==> src/rtl/fetch_unit.sv <==
// fetch_unit: instruction fetch stage feeding decode.
//   Issues word addresses to a 1-cycle-latency synchronous instruction memory,
//   buffers returned 16-bit instructions with their PCs in a DEPTH-entry queue,
//   and presents the queue head to decode. A taken branch from execute flushes
//   the queue, drops any in-flight response and redirects fetch.
// Ports:
//   clk, reset        - clock, asynchronous active-high reset
//   stall             - decode not accepting; head is held
//   is_branch_taken   - redirect/flush request (overrides stall)
//   branch_target     - word address to fetch after a taken branch
//   imem_rd_en/addr   - memory read request (combinational)
//   imem_rdata        - memory read data, one cycle after the request
//   instr/instr_pc    - head instruction and its address, zero when not valid
//   instr_valid       - head is valid this cycle
module fetch_unit #(
   parameter int          DEPTH    = 4,
   parameter logic [15:0] RESET_PC = 16'h0000
) (
   input  logic        clk,
   input  logic        reset,
   input  logic        stall,
   input  logic        is_branch_taken,
   input  logic [15:0] branch_target,
   output logic        imem_rd_en,
   output logic [15:0] imem_addr,
   input  logic [15:0] imem_rdata,
   output logic [15:0] instr,
   output logic [15:0] instr_pc,
   output logic        instr_valid
);

   localparam int PW = (DEPTH > 1) ? $clog2(DEPTH) : 1;

   logic [15:0]   fetch_pc;
   logic [15:0]   inflight_pc;
   logic          inflight;
   logic [15:0]   q_instr [DEPTH];
   logic [15:0]   q_pc    [DEPTH];
   logic [PW-1:0] rd_ptr, wr_ptr;
   logic [PW:0]   count;
   logic [PW+1:0] occ;
   logic          issue, push, pop;

   // Occupancy counts the in-flight slot so a response always has room.
   assign occ   = {1'b0, count} + {{(PW+1){1'b0}}, inflight};
   // Gating with reset keeps the request low while reset is held.
   assign issue = !reset && !is_branch_taken && (occ < (PW+2)'(DEPTH));
   assign push  = inflight && !is_branch_taken;
   assign pop   = instr_valid && !stall;

   assign imem_rd_en  = issue;
   assign imem_addr   = fetch_pc;
   assign instr_valid = (count != '0) && !is_branch_taken;
   assign instr       = instr_valid ? q_instr[rd_ptr] : 16'h0000;
   assign instr_pc    = instr_valid ? q_pc[rd_ptr]    : 16'h0000;

   always_ff @(posedge clk or posedge reset) begin
      if (reset) begin
         fetch_pc    <= RESET_PC;
         inflight    <= 1'b0;
         inflight_pc <= 16'h0000;
         rd_ptr      <= '0;
         wr_ptr      <= '0;
         count       <= '0;
      end else if (is_branch_taken) begin
         // Flush everything; the last of back-to-back branches wins.
         fetch_pc <= branch_target;
         inflight <= 1'b0;
         rd_ptr   <= '0;
         wr_ptr   <= '0;
         count    <= '0;
      end else begin
         inflight <= issue;
         if (issue) begin
            inflight_pc <= fetch_pc;
            fetch_pc    <= fetch_pc + 16'h0001;
         end
         if (push) wr_ptr <= wr_ptr + PW'(1);
         if (pop)  rd_ptr <= rd_ptr + PW'(1);
         if (push && !pop)      count <= count + (PW+1)'(1);
         else if (pop && !push) count <= count - (PW+1)'(1);
      end
   end

   // Queue storage needs no reset: count gates visibility.
   always_ff @(posedge clk) begin
      if (push) begin
         q_instr[wr_ptr] <= imem_rdata;
         q_pc[wr_ptr]    <= inflight_pc;
      end
   end

endmodule

==> config.mk <==
export PLATFORM = ihp-sg13g2
export DESIGN_NAME = fetch_unit
export DESIGN_NICKNAME = d
export VERILOG_FILES = /design/src/rtl/fetch_unit.sv
export SDC_FILE = /design/constraint.sdc
export NUM_CORES = 1
export LEC_CHECK = 0
export BUFFER_PORTS_ARGS = -buffer_cell sg13g2_buf_4
export CAP_MARGIN = 20
export CORE_ASPECT_RATIO = 0.75
export CORE_UTILIZATION = 46
export DETAILED_ROUTE_END_ITERATION = 16
export MAX_ROUTING_LAYER = Metal4
export PLACE_DENSITY = 0.67
export SYNTH_ARGS = -nofsm -noshare
export SYNTH_HDL_FRONTEND = slang
export SYNTH_SLANG_ARGS = --single-unit
==> constraint.sdc <==
create_clock -name clk -period 1.62 [get_ports clk]
set_input_delay 0.324 -clock clk [delete_from_list [all_inputs] [get_ports clk]]
set_output_delay 0.324 -clock clk [all_outputs]
set_load 0.03 [all_outputs]
==> results.json, run 1 <==
{
  "setup_tns_ps": 0,
  "tightest_slew_ps": 420.5,
  "via_per_inst": 5.989,
  "finalWirelength_um": 26020,
  "nWellTaps": 0,
  "ir_worst_vdd_mv": 6.900,
  "drv_cap": 0,
  "drv_fanout": 1,
  "synth_common_cells": "168 x dfrbpq_1, 144 x mux2_1, 34 x and2_1, 32 x mux4_1, 22 x nand3_1",
  "n_fill_cell": 1509,
  "power_density_mw_per_mm2": 698.6,
  "core_sq_mm": 0.03092,
  "route.metal4.wl_um": 398,
  "netlist.area_leader.share_pct": 56.68,
  "worstPathMaxFanout": 8,
  "postCtsHoldBufs": 0,
  "synth.distinct_cells": 34,
  "pre_cts_slack_ps": 211.3,
  "root_buffer": "buf_8",
  "cp_cell_sequence": "buf_4 > mux4_1 > and2_1 > buf_4",
  "num-nets-final": 887,
  "reg2reg_slack_ps": 240,
  "path_clk_slew_ps": 30,
  "fp-row-count": 40,
  "wl_per_cell_um": 30.36,
  "finalSetupViolations": 0,
  "r2r_end": "q_instr[1][1]$_DFFE_PP_",
  "cpMaxStageDelayCell": "mux4_1",
  "dp_hpwl_um": 18910,
  "yosysWarnings": 1,
  "max-slew-margin-rel_pct": 83.23,
  "synth_seq_cells": 168,
  "drt-initial-drc-count": 320,
  "critPathLaunch": "rd_ptr[0]$_DFFE_PP0P_",
  "layout-drive-gt1-share_pct": 21.12,
  "die_h_um": 188.9,
  "synth.most_common_cell": "dfrbpq_1",
  "reg2regPathDepth": 6,
  "h-tree-depth": 5,
  "end_kind": "primary output",
  "netlist_area_sq_mm": 0.01452,
  "grt_pass1_wl_um": 40870,
  "drc": 0,
  "area_delta_synth_final_pct": 25.27,
  "r2r_start": "inflight$_DFF_PP0_",
  "place_congestion": 0.6224,
  "wl_metal3_um": 11560,
  "die_w_um": 240.2,
  "worst_hold_slack_ps": 123.7,
  "period_minus_slack_ps": 1548,
  "path_buf_inv": 2,
  "grt_max_degree": 17,
  "grt_pass1_vias": 5701,
  "top_layer": "Metal4",
  "cts_buffer_depth": 3,
  "antenna_left": 0,
  "metal2Wirelength_um": 14060,
  "maxSlewViolCount": 0,
  "max_stage_delay_ps": 280,
  "cp_top_family": "multiplexers",
  "holdPathEnd": "imem_addr[1]$_DFFE_PP0P_",
  "grt_antenna_before_repair": 0,
  "start_util_pct": 46.97,
  "min_from": "branch_target[1]",
  "io_pins": 86,
  "skew_ps": 16.78,
  "hp-class": "primary input to flip-flop",
  "netlist_top_cells_area": "dfrbpq_1 57%, mux2_1 18%, mux4_1 8.4%",
  "finalWorstSetupSlack_ps": 71.84,
  "synth_top_area_cell": "dfrbpq_1",
  "startpoint_type": "flip-flop",
  "cts_buffers": 49,
  "critPathArrivalTime_ps": 1220,
  "clk-insertion-delay-late_ps": 380,
  "synth_area_per_cell_sq_um": 25.56,
  "status": "complete, but fails checks",
  "cts_tree": "done",
  "grt_usage_pct": 10.75,
  "cts.sinks": 168,
  "gr-total-overflow": 0,
  "netlist_instances": 568,
  "portBuffers": 85,
  "crit_type": "flip-flop to primary output",
  "whs_path_depth": 3,
  "failed_checks": "fanout limit",
  "crit_required_ps": 1300,
  "p_leak_nw": 942.1,
  "die-area_sq_mm": 0.04536,
  "fin_crit_sh_pct": 95.57,
  "hold_viol": 0,
  "first_pass_iters": 4,
  "crit_top_cell": "buf_4",
  "synth-seq-area-share_pct": 56.68,
  "fmax_mhz": 645.9,
  "ys.flop_type": "dfrbpq_1",
  "n_antenna_cell": 0,
  "via_count": 5133
}
-- placed cells by master, fill, tap and decap left out, drive strengths merged --
cell	count
mux4	32
xnor2	4
and3	5
nor2	11
or3	2
tiehi	128
nand4	10
mux2	146
xor2	2
a21oi	3
buf	200
inv	16
a22oi	5
nand3	22
and2	34
or4	5
nor2b	10
nand2	20
nor4	6
dfrbpq	168
nor3	7
o21ai	18
and4	2
nand3b	1
-- tightest hold or removal path, stage by stage --
cell	delay [ps]
buf_4	60
nand2_1	30
o21ai_1	40
-- stage by stage --
stage               util, %  power, mW  instances  instance area (sq um)
global placement      53.38      8.345        794                  16500
detailed placement    53.38      8.419        794                  16500
floorplan                 -      7.961        695                  15440
global route          58.83      13.12        857                  18190
finish                58.83      12.71        857                  18190
CTS                   58.61      12.75        853                  18120
-- layout make-up --
cell class | count | area, sq um | area share, %
clock inverters | 8 | 43.55 | 0.2394
inverters | 8 | 56.25 | 0.3092
tie cells | 128 | 929.0 | 5.107
flip-flops and latches | 168 | 8239 | 45.30
repair buffers | 151 | 1901 | 10.45
clock buffers | 49 | 1504 | 8.269
multi-input cells | 345 | 5516 | 30.32
-- routing by layer --
metal	vias to the layer above	global-route usage (%)
Metal1	2677	-
Metal2	2376	19.15
Metal3	80	12.47
Metal4	0	0.1255
Metal5	-	-
-- flip-flops by register name, indices dropped and copies added (netlist names) --
| register | count |
|---|---|
| wr_ptr | 2 |
| q_instr | 64 |
| inflight | 1 |
| rd_ptr | 2 |
| q_pc | 64 |
| inflight_pc | 16 |
| imem_addr | 16 |
| count | 3 |
-- what timing repair did --
item	in CTS	in global routing
setup endpoints to repair	32	23
gates resized for setup	15	5
pin swaps	0	2
gates cloned	0	0
setup buffers	2	4
-- cells by family (layout without fill, tap and decap cells) --
kind of cell,Yosys count,after routing,synth area share [%]
buffers and inverters,54,216,5.386
AOI/OAI and AO/OA,26,26,1.686
muxes,178,178,26.67
and+or+nand+nor,135,135,8.934
DFF,168,168,56.68
other,1,128,0.04998
xor gates and xnor gates,6,6,0.5998
-- power breakdown --
group | switching (mW) | internal [mW] | total, mW
Clock | 1.38 | 2.94 | 4.32
Combinational | 0.486 | 0.824 | 1.31
Sequential | 0.384 | 6.69 | 7.08
-- how the worst max path moves through the flow --
stage,endpoint,slack [ps],cells past startpoint
after global routing,instr[9],-20,6
after CTS,imem_rd_en,3,4
after global placement,instr_pc[7],250,6
after floorplan,instr[10],380,4
final,instr_pc[7],70,4
after detailed placement,instr[14],210,6
Note: power is estimated with default switching activity, not from simulation.
==> run 2, diff against run 1 <==
--- a/config.mk
+++ b/config.mk
@@ -11,7 +11,7 @@
 export CORE_UTILIZATION = 46
 export DETAILED_ROUTE_END_ITERATION = 16
 export MAX_ROUTING_LAYER = Metal4
-export PLACE_DENSITY = 0.67
+export PLACE_DENSITY = 0.68
 export SYNTH_ARGS = -nofsm -noshare
 export SYNTH_HDL_FRONTEND = slang
 export SYNTH_SLANG_ARGS = --single-unit
==> run 2 against run 1 <==
Effect of this change: the flow still finishes with violations (fanout limit); clock-buffer cell count unchanged; largest power group unchanged; routed wire length decreased by 1.9%; sequential cell count unchanged; total power about the same.
==> results.json, run 2 (synthesis results as in run 1) <==
{
  "status": "complete, but fails checks",
  "failed_checks": "fanout limit",
  "period_minus_slack_ps": 1564,
  "die-area_sq_mm": 0.04536,
  "min_from": "branch_target[2]",
  "worstPathMaxFanout": 5,
  "rsz0062_at_grt": "yes",
  "tightest_slew_ps": 426.5,
  "drv_fanout": 1,
  "cts.sinks": 168,
  "critPathArrivalTime_ps": 1240,
  "skew_ps": 6.987,
  "fin_crit_sh_pct": 96.56,
  "max_stage_delay_ps": 280,
  "most-common-layout-cells": "163 x dfrbpq_1, 144 x mux2_1, 128 x tiehi",
  "root_buffer": "buf_8",
  "start_util_pct": 46.97,
  "grt_antenna_before_repair": 0,
  "route.metal4.wl_um": 672,
  "metal2Wirelength_um": 13080,
  "n_antenna_cell": 0,
  "h-tree-depth": 5,
  "area_delta_synth_final_pct": 25.44,
  "clk-insertion-delay-late_ps": 370,
  "cp_cell_sequence": "buf_2 > mux4_1 > and2_1 > buf_4",
  "wl_per_cell_um": 29.63,
  "r2r_start": "inflight$_DFF_PP0_",
  "die_h_um": 188.9,
  "finalSetupViolations": 0,
  "layout-drive-gt1-share_pct": 20.56,
  "critPathLaunch": "rd_ptr[0]$_DFFE_PP0P_",
  "via_count": 5147,
  "finalWirelength_um": 25510,
  "num-nets-final": 891,
  "grt_usage_pct": 10.51,
  "portBuffers": 85,
  "max-slew-margin-rel_pct": 82.99,
  "reg2regPathDepth": 6,
  "io_pins": 86,
  "core_sq_mm": 0.03092,
  "ir_worst_vdd_mv": 4.659,
  "drv_cap": 0,
  "cts_buffer_depth": 3,
  "grt_max_degree": 17,
  "startpoint_type": "flip-flop",
  "die_w_um": 240.2,
  "cts_buffers": 49,
  "grt_pass1_vias": 5661,
  "grt_pass1_wl_um": 40270,
  "path_clk_slew_ps": 30,
  "p_leak_nw": 939.9,
  "whs_path_depth": 3,
  "wl_metal3_um": 11760,
  "layout_commonest_cell": "dfrbpq_1",
  "postCtsHoldBufs": 0,
  "crit_required_ps": 1300,
  "hold_viol": 0,
  "dp_hpwl_um": 18730,
  "power_density_mw_per_mm2": 697.0,
  "fin_util_pct": 58.91,
  "nWellTaps": 0,
  "maxSlewViolCount": 0,
  "antenna_left": 0,
  "via_per_inst": 5.978,
  "drt-initial-drc-count": 290,
  "n_fill_cell": 1501,
  "drc": 0,
  "cts_tree": "done",
  "cpMaxStageDelayCell": "mux4_1",
  "crit_type": "flip-flop to primary output",
  "fmax_mhz": 639.3,
  "gr-total-overflow": 0,
  "setup_tns_ps": 0,
  "place_congestion": 0.6424,
  "hp-class": "primary input to flip-flop",
  "top_regs": "q_instr: 64 flops, q_pc: 64 flops",
  "first_pass_iters": 5,
  "end_kind": "primary output",
  "fp-row-count": 40
}
-- run 2: changes by cell type in the layout (fill, tap and decap cells not counted) --
| cell | before | now |
|---|---|---|
| buf_4 | 93 | 89 |
| buf_1 | 38 | 44 |
| buf_8 | 37 | 39 |
| nor2_2 | 5 | 3 |
| nor2_1 | 6 | 8 |
-- run 2: through the flow --
stage | power (mW) | worst slack [ps] | hold slack [ps] | cell area [sq um] | std cells
global route | 13.11 | -17.91 | 92.77 | 18210 | 861
global placement | 8.354 | 118.2 | 307.9 | 16500 | 799
finish | 12.70 | 55.75 | 116.8 | 18210 | 861
floorplan | 7.961 | 377.5 | 298.5 | 15440 | 695
CTS | 12.75 | -1.626 | 96.78 | 18120 | 857
detailed placement | 8.411 | 131.6 | 309.2 | 16500 | 799
-- run 2: final cells by class --
type                    count  area (sq um)  area share [%]
flip-flops and latches    168          8239           45.23
clock inverters             8         43.55          0.2391
repair buffers            155          1934           10.62
inverters                   8         56.25          0.3088
clock buffers              49          1504           8.258
multi-input cells         345          5509           30.24
tie cells                 128         929.0           5.100
-- run 2: where the power goes --
part | switching, mW | internal (mW)
clock network | 1.37 | 2.94
registers | 0.378 | 6.69
logic | 0.491 | 0.825
-- run 2: routing by layer --
metal	up-vias	global-route usage [%]	share of wire, %
Metal2	2345	18.11	51
Metal1	2678	-	-
Metal4	0	0.1738	2.6
Metal3	124	12.63	46
Metal5	-	-	0
-- run 2: path summary, 6_finish.rpt --
| path | end | slack (ps) |
|---|---|---|
| min reg2reg | q_instr[0][8]$_DFFE_PP_ | 310 |
| max | instr_pc[8] | 60 |
| max reg2reg | imem_addr[10]$_DFFE_PP0P_ | 230 |
| min in group asynchronous | inflight$_DFF_PP0_ | 300 |
| min | imem_addr[2]$_DFFE_PP0P_ | 120 |
| max in group asynchronous | imem_addr[10]$_DFFE_PP0P_ | 1010 |
-- run 2: what timing repair did --
item                       CTS  global route
gates resized for setup     17             6
pin swaps                    1             1
gates cloned                 0             0
setup buffers                1             4
setup endpoints to repair   34            22
-- run 2: worst max-delay path: cells and delay by family, from the launching register on --
| kind | cells | cell delay, ps |
|---|---|---|
| buf+inv | 2 | 270 |
| simple gates | 1 | 90 |
| flops | 1 | 240 |
| mux | 1 | 280 |
